==> src/rtl/chan_param_loader_pkg.sv <==
// Shared types and helpers for the channel parameter loader.
// Optional checksum word is enabled by CHAN_PARAM_CHECKSUM_EN.
package chan_param_loader_pkg;

  typedef enum logic [2:0] {
    S_HUNT,
    S_PAYLOAD,
    S_CSUM,
    S_CHECK,
    S_COMMIT,
    S_DONE
  } state_t;

  localparam logic [31:0] DEF_SYNC_WORD = 32'hFF00_AAAA;
  localparam int CNT_W = 16;

  function automatic int idx_w(input int n);
    return (n > 1) ? $clog2(n) : 1;
  endfunction

  function automatic logic [CNT_W-1:0] sat_inc(
    input logic [CNT_W-1:0] v
  );
    return (&v) ? v : v + 1'b1;
  endfunction

endpackage

==> src/rtl/chan_param_shadow_ram.sv <==
// One-frame shadow buffer: write port fed while receiving,
// asynchronous read port drained while committing.
module chan_param_shadow_ram #(
  parameter int DEPTH  = 24,
  parameter int DATA_W = 32,
  parameter int AW     = 5
) (
  input  logic              clk,
  input  logic              we_i,
  input  logic [AW-1:0]     waddr_i,
  input  logic [DATA_W-1:0] wdata_i,
  input  logic [AW-1:0]     raddr_i,
  output logic [DATA_W-1:0] rdata_o
);

  logic [DATA_W-1:0] mem_q [DEPTH];

  always_ff @(posedge clk) begin
    if (we_i) mem_q[waddr_i] <= wdata_i;
  end

  assign rdata_o = mem_q[raddr_i];

endmodule

==> src/rtl/chan_param_loader.sv <==
// Frame-to-channel parameter loader with atomic commit.
// Define CHAN_PARAM_CHECKSUM_EN to require a trailing sum word.
module chan_param_loader
  import chan_param_loader_pkg::*;
#(
  parameter int NUM_CH        = 8,
  parameter int PARAMS_PER_CH = 3,
  parameter int DATA_W        = 32,
  parameter logic [DATA_W-1:0] SYNC_WORD = DATA_W'(DEF_SYNC_WORD),
  parameter int TIMEOUT       = 1024
) (
  input  logic                             clk,
  input  logic                             rst,
  input  logic                             in_valid,
  input  logic [DATA_W-1:0]                in_data,
  output logic                             busy,
  output logic                             cfg_we,
  output logic [idx_w(NUM_CH)-1:0]         cfg_ch,
  output logic [idx_w(PARAMS_PER_CH)-1:0]  cfg_idx,
  output logic [DATA_W-1:0]                cfg_data,
  output logic                             commit_done,
  output logic [CNT_W-1:0]                 frame_ok_cnt,
  output logic [CNT_W-1:0]                 frame_err_cnt,
  output logic [CNT_W-1:0]                 drop_cnt
);

  localparam int FRAME_LEN = NUM_CH * PARAMS_PER_CH;
  localparam int CH_W  = idx_w(NUM_CH);
  localparam int IX_W  = idx_w(PARAMS_PER_CH);
  localparam int PTR_W = idx_w(FRAME_LEN);
  localparam int TMR_W = $clog2(TIMEOUT + 1);
  localparam logic [PTR_W-1:0] PTR_LAST = PTR_W'(FRAME_LEN - 1);
  localparam logic [IX_W-1:0]  IX_LAST  = IX_W'(PARAMS_PER_CH - 1);
  localparam logic [TMR_W-1:0] TMR_LAST = TMR_W'(TIMEOUT - 1);

  state_t state_q, state_d;
  logic [PTR_W-1:0]  wptr_q, wptr_d;
  logic [PTR_W-1:0]  rptr_q, rptr_d;
  logic [CH_W-1:0]   rch_q, rch_d;
  logic [IX_W-1:0]   rix_q, rix_d;
  logic [TMR_W-1:0]  timer_q, timer_d;
  logic              cfg_we_q, cfg_we_d;
  logic [CH_W-1:0]   cfg_ch_q, cfg_ch_d;
  logic [IX_W-1:0]   cfg_idx_q, cfg_idx_d;
  logic [DATA_W-1:0] cfg_data_q, cfg_data_d;
  logic              done_q, done_d;
  logic [CNT_W-1:0]  ok_q, ok_d;
  logic [CNT_W-1:0]  err_q, err_d;
  logic [CNT_W-1:0]  drop_q, drop_d;
  logic              shw_we;
  logic [DATA_W-1:0] rd_data;
`ifdef CHAN_PARAM_CHECKSUM_EN
  logic [DATA_W-1:0] sum_q, sum_d;
`endif

  chan_param_shadow_ram #(
    .DEPTH  (FRAME_LEN),
    .DATA_W (DATA_W),
    .AW     (PTR_W)
  ) u_shadow (
    .clk     (clk),
    .we_i    (shw_we),
    .waddr_i (wptr_q),
    .wdata_i (in_data),
    .raddr_i (rptr_q),
    .rdata_o (rd_data)
  );

  always_comb begin
    state_d    = state_q;
    wptr_d     = wptr_q;
    rptr_d     = rptr_q;
    rch_d      = rch_q;
    rix_d      = rix_q;
    timer_d    = timer_q;
    cfg_we_d   = 1'b0;
    cfg_ch_d   = cfg_ch_q;
    cfg_idx_d  = cfg_idx_q;
    cfg_data_d = cfg_data_q;
    done_d     = 1'b0;
    ok_d       = ok_q;
    err_d      = err_q;
    drop_d     = drop_q;
    shw_we     = 1'b0;
`ifdef CHAN_PARAM_CHECKSUM_EN
    sum_d      = sum_q;
`endif
    unique case (state_q)
      S_HUNT: begin
        if (in_valid && in_data == SYNC_WORD) begin
          state_d = S_PAYLOAD;
          wptr_d  = '0;
          timer_d = '0;
`ifdef CHAN_PARAM_CHECKSUM_EN
          sum_d   = '0;
`endif
        end
      end
      S_PAYLOAD: begin
        if (in_valid) begin
          shw_we  = 1'b1;
          timer_d = '0;
          wptr_d  = wptr_q + 1'b1;
`ifdef CHAN_PARAM_CHECKSUM_EN
          sum_d   = sum_q + in_data;
          if (wptr_q == PTR_LAST) state_d = S_CSUM;
`else
          if (wptr_q == PTR_LAST) state_d = S_CHECK;
`endif
        end else if (timer_q == TMR_LAST) begin
          err_d   = sat_inc(err_q);
          timer_d = '0;
          state_d = S_HUNT;
        end else begin
          timer_d = timer_q + 1'b1;
        end
      end
`ifdef CHAN_PARAM_CHECKSUM_EN
      S_CSUM: begin
        if (in_valid) begin
          timer_d = '0;
          if (in_data == sum_q) begin
            state_d = S_CHECK;
          end else begin
            err_d   = sat_inc(err_q);
            state_d = S_HUNT;
          end
        end else if (timer_q == TMR_LAST) begin
          err_d   = sat_inc(err_q);
          timer_d = '0;
          state_d = S_HUNT;
        end else begin
          timer_d = timer_q + 1'b1;
        end
      end
`endif
      S_CHECK: begin
        rptr_d  = '0;
        rch_d   = '0;
        rix_d   = '0;
        state_d = S_COMMIT;
      end
      S_COMMIT: begin
        cfg_we_d   = 1'b1;
        cfg_ch_d   = rch_q;
        cfg_idx_d  = rix_q;
        cfg_data_d = rd_data;
        rptr_d     = rptr_q + 1'b1;
        // Channel/index counters avoid a divider on rptr.
        if (rix_q == IX_LAST) begin
          rix_d = '0;
          rch_d = rch_q + 1'b1;
        end else begin
          rix_d = rix_q + 1'b1;
        end
        if (rptr_q == PTR_LAST) state_d = S_DONE;
      end
      S_DONE: begin
        done_d  = 1'b1;
        ok_d    = sat_inc(ok_q);
        state_d = S_HUNT;
      end
      default: state_d = S_HUNT;
    endcase
    if (in_valid && (state_q == S_CHECK || state_q == S_COMMIT ||
                     state_q == S_DONE)) begin
      drop_d = sat_inc(drop_q);
    end
  end

  always_ff @(posedge clk) begin
    if (rst) begin
      state_q    <= S_HUNT;
      wptr_q     <= '0;
      rptr_q     <= '0;
      rch_q      <= '0;
      rix_q      <= '0;
      timer_q    <= '0;
      cfg_we_q   <= 1'b0;
      cfg_ch_q   <= '0;
      cfg_idx_q  <= '0;
      cfg_data_q <= '0;
      done_q     <= 1'b0;
      ok_q       <= '0;
      err_q      <= '0;
      drop_q     <= '0;
`ifdef CHAN_PARAM_CHECKSUM_EN
      sum_q      <= '0;
`endif
    end else begin
      state_q    <= state_d;
      wptr_q     <= wptr_d;
      rptr_q     <= rptr_d;
      rch_q      <= rch_d;
      rix_q      <= rix_d;
      timer_q    <= timer_d;
      cfg_we_q   <= cfg_we_d;
      cfg_ch_q   <= cfg_ch_d;
      cfg_idx_q  <= cfg_idx_d;
      cfg_data_q <= cfg_data_d;
      done_q     <= done_d;
      ok_q       <= ok_d;
      err_q      <= err_d;
      drop_q     <= drop_d;
`ifdef CHAN_PARAM_CHECKSUM_EN
      sum_q      <= sum_d;
`endif
    end
  end

  assign busy          = (state_q == S_CHECK) || (state_q == S_COMMIT);
  assign cfg_we        = cfg_we_q;
  assign cfg_ch        = cfg_ch_q;
  assign cfg_idx       = cfg_idx_q;
  assign cfg_data      = cfg_data_q;
  assign commit_done   = done_q;
  assign frame_ok_cnt  = ok_q;
  assign frame_err_cnt = err_q;
  assign drop_cnt      = drop_q;

endmodule

==> config.mk <==
export PLATFORM = ihp-sg13g2
export DESIGN_NAME = chan_param_loader
export DESIGN_NICKNAME = d
export VERILOG_FILES = /design/src/rtl/chan_param_loader_pkg.sv /design/src/rtl/chan_param_shadow_ram.sv /design/src/rtl/chan_param_loader.sv
export SDC_FILE = /design/constraint.sdc
export NUM_CORES = 1
export LEC_CHECK = 0
export BUFFER_PORTS_ARGS = -buffer_cell sg13g2_buf_2
export CAP_MARGIN = 10
export CORE_UTILIZATION = 65
export CTS_CLUSTER_SIZE = 8
export DETAILED_ROUTE_END_ITERATION = 7
export PLACE_DENSITY_LB_ADDON = 0.2
export SYNTH_ARGS = -nofsm -noshare
export SYNTH_HDL_FRONTEND = slang
export SYNTH_SLANG_ARGS = --single-unit
==> constraint.sdc <==
create_clock -name clk -period 4.2 [get_ports clk]
set_input_delay 0.21 -clock clk [delete_from_list [all_inputs] [get_ports clk]]
set_output_delay 0.21 -clock clk [all_outputs]
set_load 0.01 [all_outputs]
==> flow_summary.yaml, run 1 <==
critical_path:
  critPathLaunchType: "flop"
  worstPathCellList: "nor2_1 -> nand3_1 -> or4_1 -> nor2_1 -> buf_1 -> mux2_1"
  cp_max_fo: 8
  cp_slowest_cell: "nor2_1"
  rrSetupSlack_ps: 1760
  end_kind: "flop"
  cp.required_ps: 4430
  critPathArrivalTime_ps: 2680
  crit_type: "flop to flop"
  critPathMaxStageDelay_ps: 640
  path_buf_inv: 1
  crit_family: "simple AND/OR/NAND/NOR gates"
  crit_path_frequent_cell: "nor2_1"
cts:
  htree_levels: 4
  cts_tree: "done"
  clockBufferDepth: 3
  hold_buffers: 0
  cts_setup_buffers: 0
  clk-insertion-delay-late_ps: 350
  cts-buffers-inserted: 128
  cts.sinks: 884
  cts_resized: 0
  root_buffer: "buf_16"
  path_clk_slew_ps: 30
global_routing:
  grt_max_degree: 17
  grt_pass1_wl_um: 226000
  grt_overflow: 0
  track_usage_pct: 13.8
  antenna_found_initial: 0
  first_global_vias: 27619
power_and_ir_drop:
  comb_power_share_pct: 1.7
  power_frac_clock_pct: 36.9
  power.density_nw_per_um2: 213
  irDropWorstVdd_v: 0.00458
  power.leakage_nw: 2400
  p_switching_w: 0.00266
  swShare_pct: 14.3
  sequentialPowerShare_pct: 61.5
  p_int_w: 0.0160
floorplanning:
  nWellTaps: 0
  fp.dieW_um: 377
  core_um2: 116000
  start_util_pct: 65.5
  die_y_um: 377
  placementRows: 90
  dieArea_um2: 142000
  ioPinCount: 123
routing:
  drtPass1Iterations: 5
  ant_nets: 0
  drcViolationCount: 0
  wl_per_cell_um: 37.2
  avgViaCountPerCell: 6.44
  routed_wl_um: 153000
  vias: 26533
  drtIter0Drc: 1545
layout:
  final_nets: 4153
  finalNonFillerCells: 4118
  final_area_um2: 87700
  antennaDiodeCount: 0
  drive_above_1_share_pct: 6.80
  final_cell_mix: "dfrbpq_1, tiehi, mux2_1"
  fin_util_pct: 75.4
  syn_to_final_growth_pct: 15.1
sta:
  setup_viol: 0
  rsz0062_at_grt: "no"
  hold_viol: 0
  tightest_slew_ps: 819
  finalCritPeriodShare_pct: 58.2
  finalMaxSlewViolations: 0
  skew_ps: 9.42
  drv_fanout: 1
  slew_headroom_pct: 67.3
  hold_ws_ps: 92.6
  fin_tns_setup_ps: 0
  finalCriticalPeriod_ps: 2440
  fmax_mhz: 409
logic_synthesis:
  synth.top_cell.area_share_pct: 56.9
  yosys-top-cells-area: "dfrbpq_1, mux2_1, mux4_1"
  synthCells: 2994
  syn-cell-area_um2: 76200
  ys_types: 38
  ys.flop_type: "dfrbpq_1"
  ys_ff_latch: 884
  synth_area_per_cell_um2: 25.4
  synth_top_cell_by_area: "dfrbpq_1"
  ys_seq_area_share_pct: 56.9
  yosysWarningCount: 1
outcome:
  violations: "max-fanout violations"
  status: "complete, but fails checks"
hold_path:
  hold_class: "input pin to flop"
place:
  io_buffers: 122
  gp_congestion: 0.463
  dpl_cell_area_um2: 81800
  place_inst: 3988
  hpwl_um: 114000
run:
  max-cap-violations: 0
==> cells in the mapped netlist (6+ instances only) <==
cell type	n
nand2b_1	34
nor2b_1	19
inv_1	51
or2_1	12
a21oi_1	65
a221oi_1	33
nand3_1	28
a22oi_1	26
a21o_1	7
and3_1	10
nand4_1	20
and2_1	23
nor4_1	18
nor3_1	54
nor2_2	6
nor4_2	7
dfrbpq_1	884
buf_16	6
mux4_1	166
nor2_1	107
and4_1	9
buf_2	70
nand2_1	85
mux2_1	828
buf_1	154
o21ai_1	93
xnor2_1	34
buf_8	58
buf_4	66
==> sequential cells by signal (all words and copies together), names as in the netlist <==
| name | flops |
|---|---|
| u_shadow.mem_q | 768 |
| cfg_data | 32 |
| drop_cnt | 16 |
| frame_err_cnt | 16 |
| frame_ok_cnt | 16 |
| timer_q | 11 |
| rptr_q | 5 |
| wptr_q | 5 |
| cfg_ch | 3 |
| rch_q | 3 |
| state_q | 3 |
| cfg_idx | 2 |
| rix_q | 2 |
| cfg_we | 1 |
| commit_done | 1 |
==> cell families after synthesis <==
| logic type | Yosys count | share of synthesized area, % |
|---|---|---|
| xor+xnor | 36 | 0.686 |
| flops | 884 | 56.9 |
| mux | 994 | 28.0 |
| simple gates | 447 | 5.30 |
| compound gates | 225 | 3.02 |
| buf+inv | 407 | 6.10 |
| other cells | 1 | 0.00953 |
==> final timing paths <==
path / from / to / cells after the start
min reg2reg: u_shadow.mem_q[19][26]$_DFFE_PP_ / u_shadow.mem_q[19][26]$_DFFE_PP_ / 2
max reg2reg: state_q[2]$_SDFFE_PP0P_ / u_shadow.mem_q[6][21]$_DFFE_PP_ / 6
max: state_q[2]$_SDFFE_PP0P_ / u_shadow.mem_q[6][21]$_DFFE_PP_ / 6
min: in_data[11] / u_shadow.mem_q[21][11]$_DFFE_PP_ / 2
==> layer usage <==
metal	wire, um	vias up	track usage, %
Metal1	-	12999	-
Metal4	5900	14	0.560
Metal2	82400	12764	35.0
Metal5	148	-	0
Metal3	65000	756	20.9
==> power by group through the flow <==
stage | Sequential, W | Clock (W) | Combinational (W)
2_1_floorplan | 0.0115 | 0 | 0.000205
3_3_place_gp | 0.0116 | 0 | 0.000278
3_5_place_dp | 0.0116 | 0 | 0.000284
4_1_cts | 0.0115 | 0.00686 | 0.000287
5_1_grt | 0.0115 | 0.00714 | 0.000344
6_report | 0.0115 | 0.00687 | 0.000310
==> per-stage QoR <==
stage	setup WS [ps]	total power, W
4_1_cts	1760	0.0186
3_3_place_gp	1800	0.0118
3_5_place_dp	1770	0.0118
6_report	1760	0.0186
5_1_grt	1580	0.0189
2_1_floorplan	2840	0.0118
==> final cells by class <==
cell class | instances | area [um2]
repair buffers | 465 | 3610
clock inverters | 1 | 10.9
flip-flops and latches | 884 | 43300
tie cells | 884 | 6420
clock buffers | 129 | 5850
multi-input cells | 1702 | 28200
inverters | 53 | 292
fillers | 4295 | 28600
No activity file was read; power rests on OpenSTA's default activity.
==> run 2: changes to the inputs <==
--- a/config.mk
+++ b/config.mk
@@ -7,7 +7,7 @@
 export LEC_CHECK = 0
 export BUFFER_PORTS_ARGS = -buffer_cell sg13g2_buf_2
 export CAP_MARGIN = 10
-export CORE_UTILIZATION = 65
+export CORE_UTILIZATION = 61
 export CTS_CLUSTER_SIZE = 8
 export DETAILED_ROUTE_END_ITERATION = 7
 export PLACE_DENSITY_LB_ADDON = 0.2
==> constraint.sdc (replaced) <==
create_clock -name clk -period 2.47 [get_ports clk]
set_input_delay 0.1235 -clock clk [delete_from_list [all_inputs] [get_ports clk]]
set_output_delay 0.1235 -clock clk [all_outputs]
set_load 0.01 [all_outputs]
==> flow_summary.yaml, run 2 (synthesized netlist as in run 1, its figures left out) <==
floorplanning:
  core_um2: 124000
  ioPinCount: 123
  start_util_pct: 61.4
  die_y_um: 388
  nWellTaps: 0
  fp.dieW_um: 388
  dieArea_um2: 151000
  placementRows: 93
global_routing:
  grt_pass1_wl_um: 227000
  grt_max_degree: 17
  antenna_found_initial: 0
  metal2_usage_pct: 31.8
  track_usage_pct: 13.2
  busiest_layer: "Metal2"
  first_global_vias: 27751
  grt_use_metal3_pct: 21.4
  grtUsagemetal4_pct: 0.599
  grt_overflow: 0
critical_path:
  end_kind: "flop"
  cp_max_fo: 8
  critPathArrivalTime_ps: 2290
  critPathLaunchType: "flop"
  crit_type: "flop to flop"
  cp.required_ps: 2690
  timing.rr.start: "state_q[0]$_SDFFE_PP0P_"
  worstSetupStartpoint: "state_q[0]$_SDFFE_PP0P_"
routing:
  avgViaCountPerCell: 6.33
  drtIter0Drc: 1645
  vias: 26483
  wl_per_cell_um: 37.1
  drcViolationCount: 0
  ant_nets: 0
  routed_wl_um: 155000
  drtPass1Iterations: 5
sta:
  finalMaxSlewViolations: 0
  finalCriticalPeriod_ps: 2070
  tightest_slew_ps: 710
  setup_viol: 0
  finalCritPeriodShare_pct: 83.6
  hold_viol: 0
  rsz0062_at_grt: "no"
  drv_fanout: 1
  skew_ps: 10.1
  fmax_mhz: 484
  slew_headroom_pct: 71.7
  fin_tns_setup_ps: 0
power_and_ir_drop:
  power.leakage_nw: 2820
  power.density_nw_per_um2: 358
  sequentialPowerShare_pct: 61.4
  p_int_w: 0.0272
  swShare_pct: 14.3
  irDropWorstVdd_v: 0.0108
  power_frac_clock_pct: 36.9
  p_switching_w: 0.00454
  comb_power_share_pct: 1.7
cts:
  path_clk_slew_ps: 30
  cts.sinks: 884
  cts_tree: "done"
  clk-insertion-delay-late_ps: 360
  htree_levels: 4
  root_buffer: "buf_16"
  clockBufferDepth: 3
  cts-buffers-inserted: 128
place:
  dpl_cell_area_um2: 82500
  hpwl_um: 116000
  io_buffers: 122
  gp_congestion: 0.479
  place_inst: 4037
layout:
  fillers: 4972
  syn_to_final_growth_pct: 16.4
  final_area_um2: 88600
  final_nets: 4220
  regMostFlops: "u_shadow.mem_q"
  final_cell_mix: "dfrbpq_1, tiehi, mux2_1"
  fin_util_pct: 71.5
  antennaDiodeCount: 0
  finalNonFillerCells: 4185
  largest_reg_flops: 768
  drive_above_1_share_pct: 8.39
hold_path:
  worstHoldStart: "in_data[25]"
  hold_class: "input pin to flop"
outcome:
  violations: "max-fanout violations"
  status: "complete, but fails checks"
run:
  max-cap-violations: 0
==> run 2: timing repair <==
item                       CTS  global route
gates resized for setup      0             0
setup endpoints to repair    0             0
hold buffers                17             1
hold endpoints to repair    46             1
setup buffers                0             0
==> run 2: path summary, 6_finish.rpt <==
path	cells after the start	to	slack, ps
worst max-delay path	6	u_shadow.mem_q[1][22]$_DFFE_PP_	400
worst min-delay path	2	u_shadow.mem_q[8][25]$_DFFE_PP_	60
worst max register to register	6	u_shadow.mem_q[1][22]$_DFFE_PP_	400
worst min register to register	2	u_shadow.mem_q[18][26]$_DFFE_PP_	290
==> run 2: area by class of cell <==
cell class                      instances  area [um2]  share of cell area, %
Sequential cell                       884       43300                   48.9
Clock buffer                          129        5850                   6.60
Inverter                               53         292                  0.330
Tie cell                              884        6420                   7.24
Timing Repair Buffer                  532        4570                   5.16
Clock inverter                          1        10.9                 0.0123
Multi-Input combinational cell       1702       28200                   31.8
==> run 2: through the flow <==
stage	power (W)	setup slack, ps	hold WS (ps)
CTS	0.0317	461	1.29
global placement	0.0201	498	272
finish	0.0317	404	55.9
floorplan	0.0200	1110	262
detailed placement	0.0201	477	277
global route	0.0323	303	8.12
==> run 2: power groups by stage <==
| stage | clock (W) | combinational (W) | sequential [W] |
|---|---|---|---|
| detailed placement | 0 | 0.000485 | 0.0196 |
| global route | 0.0122 | 0.000602 | 0.0195 |
| finish | 0.0117 | 0.000541 | 0.0195 |
| global placement | 0 | 0.000476 | 0.0196 |
| CTS | 0.0117 | 0.000505 | 0.0195 |
| floorplan | 0 | 0.000349 | 0.0196 |
==> run 2: per-layer routing <==
metal	up-vias	wire [um]
Metal5	-	51
Metal4	12	4720
Metal3	609	69200
Metal2	12723	81400
Metal1	13139	-
==> run 2: critical path, stage by stage (launching register included) <==
cell,delay [ps]
dfrbpq_1,180
buf_1,170
nand3_1,350
nor4_2,260
and2_1,430
buf_2,310
mux2_1,220
==> run 3: changes to the inputs <==
--- a/config.mk
+++ b/config.mk
@@ -7,7 +7,7 @@
 export LEC_CHECK = 0
 export BUFFER_PORTS_ARGS = -buffer_cell sg13g2_buf_2
 export CAP_MARGIN = 10
-export CORE_UTILIZATION = 61
+export CORE_UTILIZATION = 55
 export CTS_CLUSTER_SIZE = 8
 export DETAILED_ROUTE_END_ITERATION = 7
 export PLACE_DENSITY_LB_ADDON = 0.2
==> constraint.sdc (replaced) <==
create_clock -name clk -period 1.8 [get_ports clk]
set_input_delay 0.09 -clock clk [delete_from_list [all_inputs] [get_ports clk]]
set_output_delay 0.09 -clock clk [all_outputs]
set_load 0.01 [all_outputs]
==> flow_summary.yaml, run 3 (synthesized netlist as in run 1, its figures left out) <==
layout:
  fillers: 6123
  syn_to_final_growth_pct: 18.3
  seq_area_um2: 43300
  antennaDiodeCount: 0
  multiInputGateArea_um2: 28200
  final_nets: 4299
  regMostFlops: "u_shadow.mem_q"
  drive_above_1_share_pct: 10.5
  largest_reg_flops: 768
  final_cell_mix: "tiehi, dfrbpq_1, mux2_1"
  final_common_cell: "tiehi"
sta:
  hold_viol: 0
  finalCritPeriodShare_pct: 95.8
  skew_ps: 7.76
  drv_fanout: 1
  setup_viol: 0
  rsz0062_at_grt: "no"
  fmax_mhz: 580
  slew_headroom_pct: 80.9
  tightest_slew_ps: 479
  fin_tns_setup_ps: 0
  finalCriticalPeriod_ps: 1720
  hold_ws_ps: 81.4
  finalMaxSlewViolations: 0
critical_path:
  critPathMaxStageDelay_ps: 210
  cp.required_ps: 2040
  path_buf_inv: 3
  worstPathCellList: "or2_1 -> nor3_2 -> nand4_1 -> buf_1 -> nor2_2 -> buf_1 -> buf_4 -> mux2_1"
  cp_max_fo: 8
  end_kind: "flop"
  timing.rr.start: "state_q[2]$_SDFFE_PP0P_"
  worstSetupStartpoint: "state_q[2]$_SDFFE_PP0P_"
  crit_path_frequent_cell: "buf_1"
  crit_family: "simple AND/OR/NAND/NOR gates"
  cp_slowest_cell: "dfrbpq_1"
  crit_type: "flop to flop"
  critPathLaunchType: "flop"
  critPathArrivalTime_ps: 1960
global_routing:
  antenna_found_initial: 0
  first_global_vias: 27252
  grt_overflow: 0
  track_usage_pct: 11.8
  grt_pass1_wl_um: 222000
  grt_max_degree: 17
power_and_ir_drop:
  p_int_w: 0.0373
  power.density_nw_per_um2: 483
  power.leakage_nw: 3580
  irDropWorstVdd_v: 0.00962
  swShare_pct: 14.3
  comb_power_share_pct: 1.7
  p_switching_w: 0.00622
  sequentialPowerShare_pct: 61.4
  power_frac_clock_pct: 36.9
hold_path:
  worstHoldStart: "in_data[16]"
  hold_class: "input pin to flop"
cts:
  cts.sinks: 884
  cts_tree: "done"
  root_buffer: "buf_16"
  clk-insertion-delay-late_ps: 360
  htree_levels: 4
  cts-buffers-inserted: 128
  path_clk_slew_ps: 30
  clockBufferDepth: 3
floorplanning:
  core_um2: 138000
  nWellTaps: 0
  ioPinCount: 123
  fp.dieW_um: 407
  dieArea_um2: 166000
  die_y_um: 407
  placementRows: 98
  start_util_pct: 55.3
routing:
  routed_wl_um: 152000
  ant_nets: 0
  drcViolationCount: 0
  dr_wl_metal4_um: 2980
  wl_per_cell_um: 35.7
  avgViaCountPerCell: 6.00
  drt-metal2-wl_um: 78700
  drtIter0Drc: 1263
  vias: 25585
  wl_metal3_um: 70400
  drtPass1Iterations: 5
place:
  io_buffers: 122
  gp_congestion: 0.487
  hpwl_um: 114000
outcome:
  status: "complete, but fails checks"
  violations: "max-fanout violations"
run:
  max-cap-violations: 0
-- run 3: cell types whose count changed in the layout (fill, tap and decap cells not counted), sizes merged --
cell / change
dlygate4sd3: +5
buf: +74
-- run 3: metrics by stage --
stage	instances	cell area [um2]	util, %	setup slack, ps	total power (W)
floorplan	3877	82600	-	439	0.0274
finish	4264	90100	65.5	76.2	0.0435
global route	4264	90100	65.5	3.93	0.0443
detailed placement	4106	83800	60.9	15.6	0.0276
CTS	4260	90100	65.4	12.8	0.0436
global placement	4105	83800	60.9	131	0.0276
-- run 3: worst register-to-register path, stage by stage, from the launching register on --
cell	delay, ps
dfrbpq_1	210
or2_1	180
nor3_2	190
nand4_1	160
buf_1	150
nor2_2	130
buf_1	180
buf_4	200
mux2_1	200
-- run 3: power groups by stage --
stage | clock [W] | combinational [W] | sequential, W
after CTS | 0.0161 | 0.000698 | 0.0267
after floorplan | 0 | 0.000478 | 0.0269
final | 0.0161 | 0.000730 | 0.0267
after global routing | 0.0168 | 0.000823 | 0.0267
after global placement | 0 | 0.000663 | 0.0270
after detailed placement | 0 | 0.000664 | 0.0270
-- run 3: final cells by class --
class,instances,area share (%)
flip-flops and latches,884,48.1
multi-input cells,1702,31.3
tie cells,884,7.12
repair buffers,611,6.67
clock buffers,129,6.50
inverters,53,0.324
clock inverters,1,0.0121
-- run 3: path summary, 6_finish.rpt --
path                                                         end  slack [ps]  cells after the start
worst max-delay path            u_shadow.mem_q[11][19]$_DFFE_PP_          80                      8
worst min-delay path            u_shadow.mem_q[11][16]$_DFFE_PP_          80                      2
worst max register to register  u_shadow.mem_q[11][19]$_DFFE_PP_          80                      8
worst min register to register  u_shadow.mem_q[19][22]$_DFFE_PP_         280                      2
-- run 3: repair_timing --
item,in CTS,in global routing
hold buffers,23,0
gates resized for setup,0,3
setup buffers,1,4
setup endpoints to repair,1,9
hold endpoints to repair,67,0
pin swaps,0,1
cloned,0,0
-- run 3: metal layers --
| layer | up-vias | track usage [%] | share of wire [%] |
|---|---|---|---|
| Metal3 | 390 | 20.0 | 46 |
| Metal1 | 13297 | - | - |
| Metal5 | - | 0.0863 | 0.24 |
| Metal4 | 19 | 0.207 | 2.0 |
| Metal2 | 11879 | 27.7 | 52 |
